This design was run with a modified .lib file in place of the original IHP SG13G2 PDK's. Gate delays, capacitances and power were changed (see the excerpt below), so these are not the results of the original IHP SG13G2. The PDK's .lef, .gds and wire RC files are unchanged.

--- config.mk ---
export PLATFORM = ihp-sg13g2
export DESIGN_NAME = mux_n_pipe
export DESIGN_NICKNAME = d
export VERILOG_FILES = /design/src/rtl/mux_n_pipe.sv
export SDC_FILE = /design/constraint.sdc
export NUM_CORES = 1
export LEC_CHECK = 0
export BUFFER_PORTS_ARGS = -buffer_cell sg13g2_buf_2
export CAP_MARGIN = 20
export CORE_MARGIN = 22
export CORE_UTILIZATION = 54
export DETAILED_ROUTE_END_ITERATION = 7
export LIB_FILES = /design/modified/sg13g2_stdcell_typ_1p20V_25C.lib
export PLACE_DENSITY = 0.95
export SLEW_MARGIN = 20
export SYNTH_ARGS = -nofsm -noshare
export SYNTH_HDL_FRONTEND = slang
export SYNTH_SLANG_ARGS = --single-unit
export TNS_END_PERCENT = 10
--- constraint.sdc ---
create_clock -name clk -period 5 [get_ports clk]
set_input_delay 1 -clock clk [delete_from_list [all_inputs] [get_ports clk]]
set_output_delay 1 -clock clk [all_outputs]
set_load 0.02 [all_outputs]
--- src/rtl/mux_n_pipe.sv ---
// rtl/mux_n_pipe.sv - N-way registered selector with valid/ready and 2-entry skid buffer
// Optional sticky illegal-select flag enabled by `define MUX_N_PIPE_SEL_CHECK_EN.
module mux_n_pipe #(
    parameter int WIDTH      = 32,
    parameter int NUM_INPUTS = 4,
    parameter int SEL_W      = $clog2(NUM_INPUTS)
) (
    input  logic                        clk,
    input  logic                        reset,
    input  logic [NUM_INPUTS*WIDTH-1:0] data_in,
    input  logic [SEL_W-1:0]            sel,
    input  logic                        in_valid,
    output logic                        in_ready,
    output logic [WIDTH-1:0]            out_data,
    output logic                        out_valid,
    input  logic                        out_ready,
    output logic                        sel_err,
    input  logic                        err_clr
);

    typedef enum logic [1:0] {
        EMPTY = 2'd0,
        ONE   = 2'd1,
        FULL  = 2'd3
    } state_t;

    state_t           state;
    state_t           state_next;
    logic [WIDTH-1:0] main_data;
    logic [WIDTH-1:0] skid_data;
    logic [WIDTH-1:0] sel_word;
    logic             sel_bad;
    logic             accept;
    logic             pop;

    // An index with no matching input leaves the word at zero.
    always_comb begin
        sel_word = '0;
        for (int k = 0; k < NUM_INPUTS; k++) begin
            if (sel == SEL_W'(k)) begin
                sel_word = data_in[k*WIDTH +: WIDTH];
            end
        end
        if (sel_bad) begin
            sel_word = '0;
        end
    end

    // Ready comes straight from the state flops so out_ready never reaches in_ready.
    assign in_ready  = (state != FULL);
    assign out_valid = (state != EMPTY);
    assign out_data  = main_data;
    assign accept    = in_valid && in_ready;
    assign pop       = out_valid && out_ready;

    always_ff @(posedge clk or posedge reset) begin
        if (reset) begin
            state <= EMPTY;
        end else begin
            state <= state_next;
        end
    end

    always_comb begin
        state_next = state;
        case (state)
            EMPTY: if (accept) state_next = ONE;
            ONE: begin
                if (accept && !pop) begin
                    state_next = FULL;
                end else if (!accept && pop) begin
                    state_next = EMPTY;
                end
            end
            FULL:    if (pop) state_next = ONE;
            default: state_next = EMPTY;
        endcase
    end

    always_ff @(posedge clk or posedge reset) begin
        if (reset) begin
            main_data <= '0;
            skid_data <= '0;
        end else begin
            case (state)
                EMPTY: if (accept) main_data <= sel_word;
                ONE: begin
                    if (accept && pop) begin
                        main_data <= sel_word;
                    end else if (accept) begin
                        skid_data <= sel_word;
                    end
                end
                FULL:    if (pop) main_data <= skid_data;
                default: ;
            endcase
        end
    end

`ifdef MUX_N_PIPE_SEL_CHECK_EN
    logic sel_err_q;

    assign sel_bad = ({1'b0, sel} >= (SEL_W+1)'(NUM_INPUTS)) || $isunknown(sel);
    assign sel_err = sel_err_q;

    // A new error in the same cycle as err_clr keeps the flag set.
    always_ff @(posedge clk or posedge reset) begin
        if (reset) begin
            sel_err_q <= 1'b0;
        end else if (accept && sel_bad) begin
            sel_err_q <= 1'b1;
            $display("mux_n_pipe: illegal sel=%b accepted", sel);
        end else if (err_clr) begin
            sel_err_q <= 1'b0;
        end
    end
`else
    logic unused_err_clr;

    assign sel_bad        = 1'b0;
    assign sel_err        = 1'b0;
    assign unused_err_clr = err_clr;
`endif

endmodule
--- ihp-sg13g2_excerpts/config.mk ---
# Excerpt of ihp-sg13g2/config.mk
# A value set with ?= is a default, which the design's own settings replace.
export DONT_USE_CELLS += \
sg13g2_lgcp_1 \
sg13g2_sighold \
sg13g2_slgcp_1 \
sg13g2_dfrbp_2
export IO_PLACER_V ?= Metal2
export IO_PLACER_H ?= Metal3
export CORE_MARGIN ?= 17.5
export PLACE_DENSITY ?= 0.65
export MIN_ROUTING_LAYER    ?= Metal2
export MAX_ROUTING_LAYER    ?= Metal5
--- ihp-sg13g2_excerpts/tech.lef ---
# Excerpt of ihp-sg13g2/lef/sg13g2_tech.lef
LAYER Metal1
  TYPE ROUTING ;
  DIRECTION HORIZONTAL ;
  PITCH 0.42 ;
  WIDTH 0.16 ;
END Metal1
LAYER Metal2
  TYPE ROUTING ;
  DIRECTION VERTICAL ;
  PITCH 0.48 ;
  WIDTH 0.20 ;
END Metal2
LAYER Metal3
  TYPE ROUTING ;
  DIRECTION HORIZONTAL ;
  PITCH 0.42 ;
  WIDTH 0.20 ;
END Metal3
LAYER Metal4
  TYPE ROUTING ;
  DIRECTION VERTICAL ;
  PITCH 0.48 ;
  WIDTH 0.20 ;
END Metal4
LAYER Metal5
  TYPE ROUTING ;
  DIRECTION HORIZONTAL ;
  PITCH 0.42 ;
  WIDTH 0.20 ;
END Metal5
# Excerpt of ihp-sg13g2/lef/sg13g2_stdcell.lef
SITE CoreSite
  CLASS CORE ;
  SIZE 0.48 BY 3.78 ;
END CoreSite
--- ihp-sg13g2_excerpts/setRC.tcl ---
# Excerpt of ihp-sg13g2/setRC.tcl
# kohm/um and pF/um, for estimates until the routed wires are extracted.
set_layer_rc -layer Metal2 -resistance 2.53519E-03 -capacitance 1.69121E-04
set_layer_rc -layer Metal3 -resistance 1.54329E-03 -capacitance 1.82832E-04
set_layer_rc -layer Metal4 -resistance 6.31424E-04 -capacitance 1.66454E-04
set_layer_rc -layer Metal5 -resistance 6.84051E-04 -capacitance 8.57431E-05
set_wire_rc -signal -resistance 2.07259E-03 -capacitance 1.73072E-04
set_wire_rc -clock -resistance 2.48603E-03 -capacitance 1.44812E-04
--- ihp-sg13g2_excerpts/modified/cells.lib ---
/* Modified .lib (not the original IHP SG13G2 values) */
/* Excerpt of the modified library that the flow read. It holds, for a selection of cell families,
   the type with the most total area after synthesis of the first run. It also covers part of the
   worst setup path after synthesis of the first run. Some of that path's arcs have their delay
   table, with only the index points near the path's slews and loads. Of an arc's conditions, only
   those that set its delay on the path are kept. Further tables are examples, with their first few
   index points only. Other cells, attributes and tables are omitted. */
/* /design/modified/sg13g2_stdcell_typ_1p20V_25C.lib (modified) */
library (sg13g2_stdcell_typ_1p20V_25C) {
  delay_model : table_lookup;
  capacitive_load_unit (1,pf);
  leakage_power_unit : "1pW";
  time_unit : "1ns";
  voltage_unit : "1V";
  nom_voltage : 1.2;
  power_lut_template (POWER_7x7ds1) {
    variable_1 : input_transition_time;
    variable_2 : total_output_net_capacitance;
  }
  lu_table_template (TIMING_DELAY_7x7ds1) {
    variable_1 : input_net_transition;
    variable_2 : total_output_net_capacitance;
  }
  power_lut_template (passive_POWER_7x1ds1) {
    variable_1 : input_transition_time;
  }
  cell (sg13g2_and2_1) {
    area : 9.072;
    cell_leakage_power : 71.5572;
    pin (X) {
      direction : "output";
      function : "(A*B)";
      timing () {
        related_pin : "A";
        timing_sense : positive_unate;
        timing_type : combinational;
        cell_rise (TIMING_DELAY_7x7ds1) {
          index_1 ("0.0186, 0.0966");
          index_2 ("0.001, 0.0234, 0.039");
          values ( \
            "0.0815459, 0.166151, 0.219906", \
            "0.121139, 0.206941, 0.260603" \
          );
        }
      }
    }
    pin (A) {
      direction : "input";
      capacitance : 0.00254256;
    }
    pin (B) {
      direction : "input";
      capacitance : 0.00253612;
    }
  }
  cell (sg13g2_buf_16) {
    area : 45.36;
    cell_leakage_power : 817.38;
    pin (X) {
      direction : "output";
      function : "A";
      timing () {
        related_pin : "A";
        timing_sense : positive_unate;
        timing_type : combinational;
        cell_rise (TIMING_DELAY_7x7ds1) {
          index_1 ("0.0186, 0.0966");
          index_2 ("0.001, 0.3744");
          values ( \
            "0.0951483, 0.220901", \
            "0.159137, 0.286919" \
          );
        }
      }
      internal_power () {
        related_pin : "A";
        rise_power (POWER_7x7ds1) {
          index_1 ("0.0186, 0.0966");
          index_2 ("0.001, 0.3744, 0.624");
          values ( \
            "0.0600629, 0.0668401, 0.0672918", \
            "0.0591185, 0.0638224, 0.0653835" \
          );
        }
      }
    }
    pin (A) {
      direction : "input";
      capacitance : 0.0129579;
    }
  }
  cell (sg13g2_buf_8) {
    area : 23.5872;
    pin (X) {
      direction : "output";
      function : "A";
      timing () {
        related_pin : "A";
        timing_sense : positive_unate;
        timing_type : combinational;
        cell_rise (TIMING_DELAY_7x7ds1) {
          index_1 ("0.0186, 0.0966, 0.174");
          index_2 ("0.001, 0.1872");
          values ( \
            "0.0949797, 0.218809", \
            "0.159253, 0.285081", \
            "0.201069, 0.330235" \
          );
        }
      }
    }
    pin (A) {
      direction : "input";
      capacitance : 0.00650999;
    }
  }
  cell (sg13g2_dfrbpq_1) {
    area : 48.9888;
    cell_leakage_power : 377.782;
    pin (Q) {
      direction : "output";
      function : "IQ";
      timing () {
        related_pin : "CLK";
        timing_sense : non_unate;
        timing_type : rising_edge;
        cell_rise (TIMING_DELAY_7x7ds1) {
          index_1 ("0.0186, 0.0966, 0.174");
          index_2 ("0.001, 0.0234");
          values ( \
            "0.203206, 0.288023", \
            "0.252048, 0.337613", \
            "0.285418, 0.370825" \
          );
        }
      }
    }
    pin (CLK) {
      direction : "input";
      capacitance : 0.00221574;
      internal_power () {
        rise_power (passive_POWER_7x1ds1) {
          index_1 ("0.0186, 0.0966, 0.174");
          values ( \
            "0.0142504, 0.013752, 0.0137861" \
          );
        }
      }
    }
    pin (D) {
      direction : "input";
      capacitance : 0.0011357;
    }
    pin (RESET_B) {
      direction : "input";
      capacitance : 0.00406933;
    }
    ff (IQ,IQN) {
      clear : "RESET_B'";
      clocked_on : "CLK";
      next_state : "D";
    }
  }
  cell (sg13g2_inv_1) {
    area : 5.4432;
    cell_leakage_power : 31.5016;
    pin (Y) {
      direction : "output";
      function : "!(A)";
      timing () {
        related_pin : "A";
        timing_sense : negative_unate;
        timing_type : combinational;
        cell_rise (TIMING_DELAY_7x7ds1) {
          index_1 ("0.0186, 0.0966, 0.174");
          index_2 ("0.001, 0.0234, 0.039");
          values ( \
            "0.0215929, 0.0891417, 0.134544", \
            "0.0418251, 0.133748, 0.180959", \
            "0.0519323, 0.169082, 0.221799" \
          );
        }
      }
    }
    pin (A) {
      direction : "input";
      capacitance : 0.0029248;
    }
  }
  cell (sg13g2_mux2_1) {
    area : 18.144;
    cell_leakage_power : 110.853;
    pin (X) {
      direction : "output";
      function : "(!S*A0)+(S*A1)";
      timing () {
        related_pin : "A1";
        timing_sense : positive_unate;
        timing_type : combinational;
        cell_fall (TIMING_DELAY_7x7ds1) {
          index_1 ("0.0186, 0.0966");
          index_2 ("0.001, 0.0234");
          values ( \
            "0.14743, 0.261087", \
            "0.195586, 0.310744" \
          );
        }
      }
      internal_power () {
        related_pin : "S";
        rise_power (POWER_7x7ds1) {
          index_1 ("0.0186, 0.0966");
          index_2 ("0.001, 0.0234, 0.039");
          values ( \
            "0.00916754, 0.00955194, 0.00957972", \
            "0.00907528, 0.0094402, 0.00949918" \
          );
        }
      }
    }
    pin (A0) {
      direction : "input";
      capacitance : 0.00208541;
    }
    pin (A1) {
      direction : "input";
      capacitance : 0.00216346;
    }
    pin (S) {
      direction : "input";
      capacitance : 0.00378773;
    }
  }
  cell (sg13g2_mux4_1) {
    area : 38.1024;
    pin (X) {
      direction : "output";
      function : "(A0*(!S0*!S1))+(A1*(S0*!S1))+(A2*(!S0*S1))+(A3*(S0*S1))";
      timing () {
        related_pin : "S0";
        timing_sense : negative_unate;
        timing_type : combinational;
        when : "(A2 * !A3 * S1)";
        cell_fall (TIMING_DELAY_7x7ds1) {
          index_1 ("0.0186, 0.0966");
          index_2 ("0.001, 0.0234");
          values ( \
            "0.296149, 0.419184", \
            "0.356331, 0.479151" \
          );
        }
      }
    }
    pin (A0) {
      direction : "input";
      capacitance : 0.0020868;
    }
    pin (A1) {
      direction : "input";
      capacitance : 0.00206981;
    }
    pin (A2) {
      direction : "input";
      capacitance : 0.00208579;
    }
    pin (A3) {
      direction : "input";
      capacitance : 0.00213211;
    }
    pin (S0) {
      direction : "input";
      capacitance : 0.00618659;
    }
    pin (S1) {
      direction : "input";
      capacitance : 0.00376354;
    }
  }
  cell (sg13g2_nand2b_2) {
    area : 14.5152;
    cell_leakage_power : 147.63;
    pin (Y) {
      direction : "output";
      function : "!(!A_N*B)";
      timing () {
        related_pin : "A_N";
        timing_sense : positive_unate;
        timing_type : combinational;
        cell_rise (TIMING_DELAY_7x7ds1) {
          index_1 ("0.0186, 0.0966");
          index_2 ("0.001, 0.0468");
          values ( \
            "0.0862335, 0.173012", \
            "0.136289, 0.223865" \
          );
        }
      }
    }
    pin (A_N) {
      direction : "input";
      capacitance : 0.00237565;
    }
    pin (B) {
      direction : "input";
      capacitance : 0.00606491;
    }
  }
  cell (sg13g2_nor2_1) {
    area : 7.2576;
    cell_leakage_power : 58.0465;
    pin (Y) {
      direction : "output";
      function : "!(A+B)";
      timing () {
        related_pin : "A";
        timing_sense : negative_unate;
        timing_type : combinational;
        cell_rise (TIMING_DELAY_7x7ds1) {
          index_1 ("0.0186, 0.0966");
          index_2 ("0.001, 0.0234, 0.039");
          values ( \
            "0.0461427, 0.190209, 0.288966", \
            "0.0721717, 0.224444, 0.323533" \
          );
        }
      }
    }
    pin (A) {
      direction : "input";
      capacitance : 0.00264539;
    }
    pin (B) {
      direction : "input";
      capacitance : 0.00253958;
    }
  }
  cell (sg13g2_o21ai_1) {
    area : 9.072;
    cell_leakage_power : 89.9144;
    pin (Y) {
      direction : "output";
      function : "!((A1+A2)*B1)";
      timing () {
        related_pin : "A1";
        timing_sense : negative_unate;
        timing_type : combinational;
        cell_rise (TIMING_DELAY_7x7ds1) {
          index_1 ("0.0186, 0.0966, 0.174");
          index_2 ("0.001, 0.0234, 0.039");
          values ( \
            "0.0815466, 0.272825, 0.4038", \
            "0.116325, 0.312359, 0.44368", \
            "0.138938, 0.346193, 0.477995" \
          );
        }
      }
    }
    pin (A1) {
      direction : "input";
      capacitance : 0.00370871;
    }
    pin (A2) {
      direction : "input";
      capacitance : 0.00367466;
    }
    pin (B1) {
      direction : "input";
      capacitance : 0.00353059;
    }
  }
  cell (sg13g2_or2_2) {
    area : 10.8864;
    cell_leakage_power : 104.234;
    pin (X) {
      direction : "output";
      function : "(A+B)";
      timing () {
        related_pin : "A";
        timing_sense : positive_unate;
        timing_type : combinational;
        cell_rise (TIMING_DELAY_7x7ds1) {
          index_1 ("0.0186, 0.0966, 0.174");
          index_2 ("0.001, 0.0468");
          values ( \
            "0.125831, 0.261173", \
            "0.204351, 0.341145", \
            "0.257989, 0.398833" \
          );
        }
      }
    }
    pin (A) {
      direction : "input";
      capacitance : 0.00243153;
    }
    pin (B) {
      direction : "input";
      capacitance : 0.00226079;
    }
  }
  cell (sg13g2_tielo) {
    area : 7.2576;
    cell_leakage_power : 41.0721;
    pin (L_LO) {
      direction : "output";
      function : "0";
    }
  }
}
(results with the modified .lib)
== Use of the excerpt's cells after synthesis of the first run ==
{| class="wikitable"
|+ Instances and area
! cell !! number !! total area (um^2)
|-
| dfrbpq_1 || 66 || 3233.3
|-
| mux2_1 || 97 || 1760.0
|-
| mux4_1 || 32 || 1219.3
|-
| buf_16 || 6 || 272.2
|-
| buf_8 || 7 || 165.1
|-
| nand2b_2 || 2 || 29.0
|-
| nor2_1 || 2 || 14.5
|-
| inv_1 || 2 || 10.9
|-
| or2_2 || 1 || 10.9
|-
| and2_1 || 1 || 9.1
|-
| o21ai_1 || 1 || 9.1
|-
| tielo || 1 || 7.3
|-
| other types (5) || 10 || 90.7
|-
| all cells || 228 || 6831.2
|}

== Cell delays on the worst setup path before layout of the first run ==
Ideal clock, no wire load.

* Kind: in2reg
* Input arrival: 1.0000 ns

{| class="wikitable"
|+ Arcs
! cell !! timing arc !! edges !! input slew (ns) !! fanout !! load capacitance (pF) !! arc delay (ns)
|-
| buf_8 || A to X || rise to rise || 0.0000 || 5 || 0.0431 || 0.1076
|-
| buf_16 || A to X || rise to rise || 0.0577 || 10 || 0.0737 || 0.1520
|-
| mux4_1 || S0 to X || rise to fall || 0.0574 || 2 || 0.0043 || 0.3440
|-
| mux2_1 || A1 to X || fall to fall || 0.0644 || 1 || 0.0021 || 0.1815
|-
| mux2_1 || A1 to X || fall to fall || 0.0514 || 1 || 0.0011 || 0.1684
|}

* Arrival time: 1.9534 ns
* Data required time: 4.8337 ns
* Slack: 2.8804 ns

(results with the modified .lib)
==> results of run 1 <==
## logic make-up after synthesis
family | Yosys count
and+or+nand+nor | 9
buffers and inverters | 22
other | 1
AOI/OAI and AO/OA | 1
muxes | 129
DFF | 66
## worst paths after layout
path / depth (start not counted) / to / startpoint / slack (ns)
min in group asynchronous: 2 / out_data[30] / reset / 0.83
worst max register to register: 5 / out_data[8] / state[1] / 2.84
worst max-delay path: 6 / out_data[18] / sel[0] / 2.32
max in group asynchronous: 5 / out_data[10] / reset / 2.94
worst min-delay path: 1 / out_data[1] / out_data[1] / 0.45
worst min register to register: 1 / out_data[1] / out_data[1] / 0.45
## area by class of cell
cell class | count | share of cell area
Clock buffer | 31 | 0.06034
Sequential cell | 66 | 0.3759
Tie cell | 1 | 0.0008439
Multi-Input combinational cell | 139 | 0.3582
Timing Repair Buffer | 199 | 0.2034
Inverter | 2 | 0.001266
## per-stage QoR
stage,power (mW),setup slack [ns]
2_1_floorplan,1.480,2.704
3_3_place_gp,1.578,1.817
3_5_place_dp,1.596,1.710
4_1_cts,1.961,2.296
5_1_grt,2.015,2.176
6_report,1.950,2.321
## registers in the layout (all words and copies together), names as in the netlist
name       count
skid_data     32
state          2
out_data      32
## routing by layer
layer	GRT usage	vias to the layer above	part of all wire
Metal2	0.2175	1149	0.56
Metal1	-	1369	-
Metal3	0.1266	26	0.43
Metal5	0	-	0
Metal4	0	0	0.0083
## power by group
part,internal (mW),switching [mW],total (mW)
Clock,0.244,0.127,0.372
Sequential,1.19,0.0476,1.23
Combinational,0.203,0.142,0.345
Total,1.63,0.317,1.95
## worst max-delay path, stage by stage
cell	delay (ns)
buf_2	0.14
buf_1	0.42
buf_1	0.59
mux4_1	0.54
mux2_1	0.21
mux2_1	0.18
## layout by cell type, fill, tap and decap left out
cell type	instances
and2_1	1
buf_1	31
buf_2	182
buf_4	1
buf_8	16
dfrbpq_1	66
inv_1	2
mux2_1	97
mux4_1	32
nand2_1	1
nand2_2	1
nand2b_2	2
nor2_1	2
nor2_2	1
o21ai_1	1
or2_2	1
tielo	1
==> flow_summary.toml, run 1 <==
[timing]
fin_skew_ns = 0.004022
min_period_ns = 2.679
slew_violations = 0
max_freq_mhz = 373.2
setup_tns_ns = 0
grt_setup_unrepaired = "no"
setup_viol = 0
drv_fanout = 1
hold_viol = 0
tightestPinTransition_ns = 0.5308
whs_ns = 0.4451
fin_crit_sh = 0.5358
slew_headroom = 0.7883

[synth]
synth-simple-area-share = 0.01355
synth-xor-area-share = 0
synth_top_area_frac = 0.4733
ys_top_cells_by_area = "dfrbpq_1 (47%), mux2_1 (26%), mux4_1 (18%)"
synth_mux_area_frac = 0.4361
syn_area_per_cell_sq_um = 29.96
synth_fp_nets = 363
synth_comb_area_leader = "multiplexers"
synth_compound_area_frac = 0.001328
ys_seq_area_frac = 0.4733
synth_common_cells = "mux2_1 (97), dfrbpq_1 (66), mux4_1 (32), buf_8 (7)"
synthCells = 228
ys_seq_elements = 66
synthMostInstantiatedCell = "mux2_1"
synth_top_area_cell = "dfrbpq_1"
ys.flop_type = "dfrbpq_1"
netlist_area_sq_um = 6831
yosysWarnings = 1
ys_types = 17

[global_routing]
antenna_found_initial = 0
overflow = 0
grt_first_pass_wirelength_um = 21670
grt_pass1_vias = 2934
grt_max_degree = 17
track_usage = 0.08325

[power_and_ir_drop]
power.leakage_nw = 203.8
p_per_area_nw_per_um2 = 226.7
ir_drop_uv = 4360

[place]
post_dp_cell_area_sq_um = 8081
globalplace.congestion = 0.6100
dp.cells = 407
dp_hpwl_um = 12730
portBuffers = 167

[cells_and_area]
stdcell_area_sq_um = 8600
drive_gt1_frac = 0.4658
multi_input_area_sq_um = 3081
post-route-util = 0.6985
fill_cells = 520
seq_area_sq_um = 3233
nets = 561
syn2layout_area_growth_pct = 25.90
fin_cells = 438
n_antenna_cell = 0

[clock_tree]
clock_path_buffers = 2
cts_hold_buf = 0
cts.clk_slew.worst_paths_ns = 0.06
clk_latency_ns = 0.55
cts_setup_buffers = 0
cts_tree = "done"
htreeDepth = 4
cts_buffers = 17
post_cts_resized = 0
root_buffer = "buf_4"
clock-sinks = 66

[routing]
ant_nets = 0
wl_per_cell_um = 34.56
via_per_inst = 5.808
wirelength_um = 15140
dr_wl_metal4_um = 126
drtPass1Iterations = 4
drtIter0Drc = 74
dr_wl_metal3_um = 6573
vias = 2544
wl_metal2_um = 8436
drc = 0

[setup_path]
required_ns = 5.40
crit_type = "input port to flop"
critPathLaunchType = "input port"
cp-end-kind = "flop"
crit_path_max_fanout = 8
cp.arrival_ns = 3.08

[floorplanning]
coreArea_sq_um = 12310
die-height_um = 156.5
start_util = 0.5548
num_io_pins = 170
die_x_um = 156.5
die_area_sq_um = 24480
taps = 0
num_rows = 29

[min_path]
hp-class = "flop to flop"

[run_status]
run_status = "finished with violations"
violations = "max-fanout violations"

[job]
cap_violations = 0
(Power assumes the default switching activity.)
==> run 2, diff against run 1 <==
- CORE_UTILIZATION: 54 -> 45
- PLACE_DENSITY: 0.95 -> 0.89
- clock period: 5 -> 2.3 ns (I/O delays scaled with it)
(results with the modified .lib)
==> flow_summary.toml, run 2 (same netlist as run 1, synthesis figures left out) <==
[run_status]
run_status = "finished with violations"
violations = "max-fanout violations"

[setup_path]
crit_start = "state[0]"
crit_family = "buffers and inverters"
r2r_cells = 4
rrSetupSlack_ns = 0.55
crit_path_max_fanout = 7
critPathMaxStageDelay_ns = 0.33
cp.arrival_ns = 1.54
path_buf_inv = 2
rr_startpoint = "state[1]"
crit_type = "flop to output port"
critPathLaunchType = "flop"
cp-end-kind = "output port"
required_ns = 1.84
crit_top_cell = "buf_2"
slowest_stage = "dfrbpq_1"
worstPathCellList = "nand2_2, buf_2, buf_2"
regToRegEndpoint = "out_data[26]"

[clock_tree]
cts_buffers = 17
htreeDepth = 4
clock_path_buffers = 2
cts_tree = "done"
clock-sinks = 66
cts_hold_buf = 0
cts.clk_slew.worst_paths_ns = 0.06
root_buffer = "buf_4"
clk_latency_ns = 0.54

[routing]
drtPass1Iterations = 4
vias = 2550
via_per_inst = 5.730
wl_per_cell_um = 34.80
drtIter0Drc = 100
wirelength_um = 15490
drc = 0
ant_nets = 0

[timing]
grt_setup_unrepaired = "no"
max_freq_mhz = 500.6
drv_fanout = 1
setup_tns_ns = 0
finalWorstSetupSlack_ns = 0.3024
tightestPinTransition_ns = 0.3628
setup_viol = 0
fin_skew_ns = 0.004155
whs_ns = 0.1831
hold_viol = 0
slew_headroom = 0.8553
fin_crit_sh = 0.8685
slew_violations = 0
min_period_ns = 1.998

[cells_and_area]
syn2layout_area_growth_pct = 26.88
nets = 568
seq_area_sq_um = 3233
drive_gt1_frac = 0.4787
n_antenna_cell = 0
final_cell_mix = "buf_2 (191), mux2_1 (97), dfrbpq_1 (66)"
multi_input_area_sq_um = 3081
stdcell_area_sq_um = 8667
post-route-util = 0.5831
layout_commonest_cell = "buf_2"
fill_cells = 730

[global_routing]
gr-usage-metal3 = 0.1164
antenna_found_initial = 0
use_metal2 = 0.1904
grt_pass1_vias = 2917
grt_max_degree = 17
grt_first_pass_wirelength_um = 22670
track_usage = 0.07472
overflow = 0
grt_util_metal4 = 0.0008055
busiest_layer = "Metal2"

[floorplanning]
start_util = 0.4596
coreArea_sq_um = 14860
die-height_um = 167.2
die_x_um = 167.2
num_io_pins = 170
die_area_sq_um = 27960
num_rows = 32
taps = 0

[power_and_ir_drop]
power.leakage_nw = 313.4
ir_drop_uv = 5051
p_per_area_nw_per_um2 = 489.1

[place]
post_dp_cell_area_sq_um = 8125
post-place-ws_ns = 0.1497
portBuffers = 167
globalplace.congestion = 0.6022
dp_hpwl_um = 12880

[min_path]
worstHoldPathCells = 3
hp-class = "input port to flop"
min_from = "in_valid"
hold_end = "state[0]"

[job]
cap_violations = 0
run 2: changes by cell type in the layout (fill, tap and decap cells not counted), sizes merged:
cell,change
buf,+7
run 2: worst max path at each step:
stage | end | slack [ns] | cells after the start
after floorplan | out_data[0] | 0.54 | 1
after global placement | out_data[29] | 0.18 | 6
after detailed placement | out_data[10] | 0.15 | 5
after CTS | in_ready | 0.03 | 3
after global routing | in_ready | 0.14 | 3
final | in_ready | 0.30 | 3
run 2: through the flow:
stage / power (mW) / instances
after floorplan: 3.217 / 228
after global placement: 3.440 / 411
after detailed placement: 3.477 / 411
after CTS: 4.270 / 442
after global routing: 4.398 / 445
final: 4.239 / 445
run 2: repair_timing:
action	4_1_cts	5_1_grt
resized for setup	0	1
setup endpoints to repair	0	1
setup buffers	0	3
run 2: worst min-delay path: stages:
cell	delay (ns)
buf_2	0.12
nand2b_2	0.06
nand2_1	0.05
run 2: cell type report:
type                       instances  area share
timing repair buffer             206      0.2095
tie                                1   0.0008373
inverter                           2    0.001256
sequential                        66      0.3730
clock buffer                      31     0.05987
multi-input combinational        139      0.3555
run 2: report_power, final:
part	internal, mW	switching, mW	total (mW)
clock	0.530	0.272	0.803
sequential	2.58	0.104	2.68
combinational	0.441	0.314	0.755
total	3.55	0.690	4.24
run 2: per-layer routing:
layer	up-vias	wire length, um
Metal1	1377	-
Metal2	1146	8720
Metal3	27	6589
Metal4	0	175
Metal5	-	0
==> run 3, diff against run 2 <==
- ABC_AREA: default -> 1
- CORE_UTILIZATION: 45 -> 48
- PLACE_DENSITY: 0.89 -> 0.9
(results with the modified .lib)
==> flow_summary.toml, run 3 <==
[timing]
finalWorstSetupSlack_ns = 0.1666
fin_skew_ns = 0.006851
max_freq_mhz = 468.7
setup_viol = 0
tightestPinTransition_ns = 0.4184
grt_setup_unrepaired = "no"
hold_viol = 0
slew_violations = 0
min_period_ns = 2.133
drv_fanout = 1
fin_crit_sh = 0.9276
slew_headroom = 0.8331
setup_tns_ns = 0

[routing]
drtPass1Iterations = 4
wirelength_um = 21400
dr_wl_metal3_um = 8808
wl_per_cell_um = 23.03
drc = 0
dr_wl_metal4_um = 824
ant_nets = 0
vias = 4958
drtIter0Drc = 305
via_per_inst = 5.337
wl_metal2_um = 11760

[clock_tree]
root_buffer = "buf_4"
clock-sinks = 66
cts_tree = "done"
clock_path_buffers = 2
cts_buffers = 17
htreeDepth = 4
clk_latency_ns = 0.56
cts.clk_slew.worst_paths_ns = 0.06
cts_hold_buf = 0

[job]
cap_violations = 0

[floorplanning]
die_x_um = 174.7
coreArea_sq_um = 16780
die_area_sq_um = 30510
start_util = 0.4884
die-height_um = 174.7
num_io_pins = 170
taps = 0
num_rows = 34

[synth]
synth_mux_area_frac = 0
synthCells = 685
ys_top_cells_by_area = "dfrbpq_1 (39%), nor2b_1 (12%), nand2_1 (11%)"
ys_types = 16
netlist_area_sq_um = 8196
synth_top_area_frac = 0.3945
ys_seq_area_frac = 0.3945
synth_common_cells = "nand2_1 (123), inv_1 (105), nor2b_1 (105), nor3_1 (78), nor2_1 (73)"
synthMostInstantiatedCell = "nand2_1"
ys.flop_type = "dfrbpq_1"
syn_area_per_cell_sq_um = 11.96
synth_fp_nets = 820
synth-simple-area-share = 0.4437
synth_comb_area_leader = "simple AND/OR/NAND/NOR gates"
ys_seq_elements = 66
synth_top_area_cell = "dfrbpq_1"
synth-xor-area-share = 0
yosysWarnings = 1
synth_compound_area_frac = 0.03653

[place]
globalplace.congestion = 0.5653
post-place-ws_ns = 0.1296
post_dp_cell_area_sq_um = 9883
dp_hpwl_um = 17610
portBuffers = 167

[setup_path]
cp.arrival_ns = 1.67
cp-end-kind = "output port"
worstPathCellList = "nand2_2, buf_4, buf_2, buf_2"
crit_type = "flop to output port"
crit_top_cell = "buf_2"
crit_path_max_fanout = 8
critPathMaxStageDelay_ns = 0.31
path_buf_inv = 3
required_ns = 1.84
critPathLaunchType = "flop"
slowest_stage = "dfrbpq_1"
crit_family = "buffers and inverters"

[global_routing]
grt_pass1_vias = 4889
grt_max_degree = 17
track_usage = 0.09545
overflow = 0
grt_first_pass_wirelength_um = 32750
antenna_found_initial = 0

[power_and_ir_drop]
total_power_mw = 4.243
power.leakage_nw = 315.2
ir_drop_uv = 6151
p_per_area_nw_per_um2 = 406.5

[cells_and_area]
post-route-util = 0.6221
n_antenna_cell = 0
layout_commonest_cell = "buf_2"
drive_gt1_frac = 0.2314
fill_cells = 936
final_cell_mix = "buf_2 (191), nand2_1 (123), inv_1 (105), nor2b_1 (105), nor3_1 (78)"
nets = 1052
stdcell_area_sq_um = 10440
syn2layout_area_growth_pct = 27.36

[min_path]
hp-class = "input port to flop"

[run_status]
violations = "max-fanout violations"
run_status = "finished with violations"
[run 3: cell count changes after synthesis, sizes merged]
| cell | previous run | this run |
|---|---|---|
| buf | 20 | 40 |
| and2 | 1 | 0 |
| mux4 | 32 | 0 |
| nor2b | 0 | 105 |
| a21oi | 0 | 33 |
| nand2 | 2 | 125 |
| inv | 2 | 106 |
| or2 | 1 | 0 |
| nand3 | 0 | 55 |
| nand2b | 2 | 0 |
| mux2 | 97 | 0 |
| nor3 | 0 | 78 |
| nor2 | 3 | 76 |
| o21ai | 1 | 0 |
[run 3: what timing repair did]
item / CTS / global route
setup buffers: 0 / 4
gates resized for setup: 1 / 1
endpoints found under the setup margin: 1 / 1
pin swaps: 0 / 1
[run 3: report_power, final]
part           internal, mW  switching, mW
clock                 0.532          0.294
combinational         0.384          0.461
sequential             2.49         0.0873
[run 3: logic make-up (layout without fill, tap and decap cells)]
kind of cell | Yosys count | count (layout)
and+or+nand+nor | 439 | 439
other | 1 | 1
DFF | 66 | 66
buffers and inverters | 146 | 390
AOI/OAI and AO/OA | 33 | 33
[run 3: final cells by class]
type                            count  area (sq um)  area share
Clock buffer                       31         518.9     0.04971
Multi-Input combinational cell    472          3935      0.3770
Inverter                          106         578.8     0.05545
Tie cell                            1         7.258   0.0006953
Sequential cell                    66          3233      0.3098
Timing Repair Buffer              253          2165      0.2074
[run 3: per-layer routing]
metal,vias up,share of wire,GRT usage
Metal3,151,0.41,0.1398
Metal1,2632,-,-
Metal5,-,0,0
Metal4,0,0.039,0.0002972
Metal2,2175,0.55,0.2556
[run 3: worst paths after layout]
| kind | from | to | slack, ns | depth (start not counted) |
|---|---|---|---|---|
| min in group asynchronous | reset | out_data[3] | 0.57 | 3 |
| max in group asynchronous | reset | out_data[23] | 1.04 | 4 |
| max | state[1] | in_ready | 0.17 | 4 |
| min | in_valid | state[1] | 0.17 | 3 |
| max reg2reg | state[1] | out_data[19] | 0.44 | 10 |
| min reg2reg | skid_data[13] | skid_data[13] | 0.38 | 2 |
[run 3: worst reg2reg max path: cells and delay by family (launching register included)]
family	cells	stage delay, ns
buffers and inverters	5	0.86
AND/OR/NAND/NOR	5	0.55
flip-flops	1	0.31
[run 3: stage by stage]
| stage | cells | hold slack [ns] |
|---|---|---|
| 2_1_floorplan | 685 | 0.3478 |
| 3_3_place_gp | 894 | 0.3616 |
| 3_5_place_dp | 894 | 0.3665 |
| 4_1_cts | 925 | 0.1590 |
| 5_1_grt | 929 | 0.1366 |
| 6_report | 929 | 0.1703 |
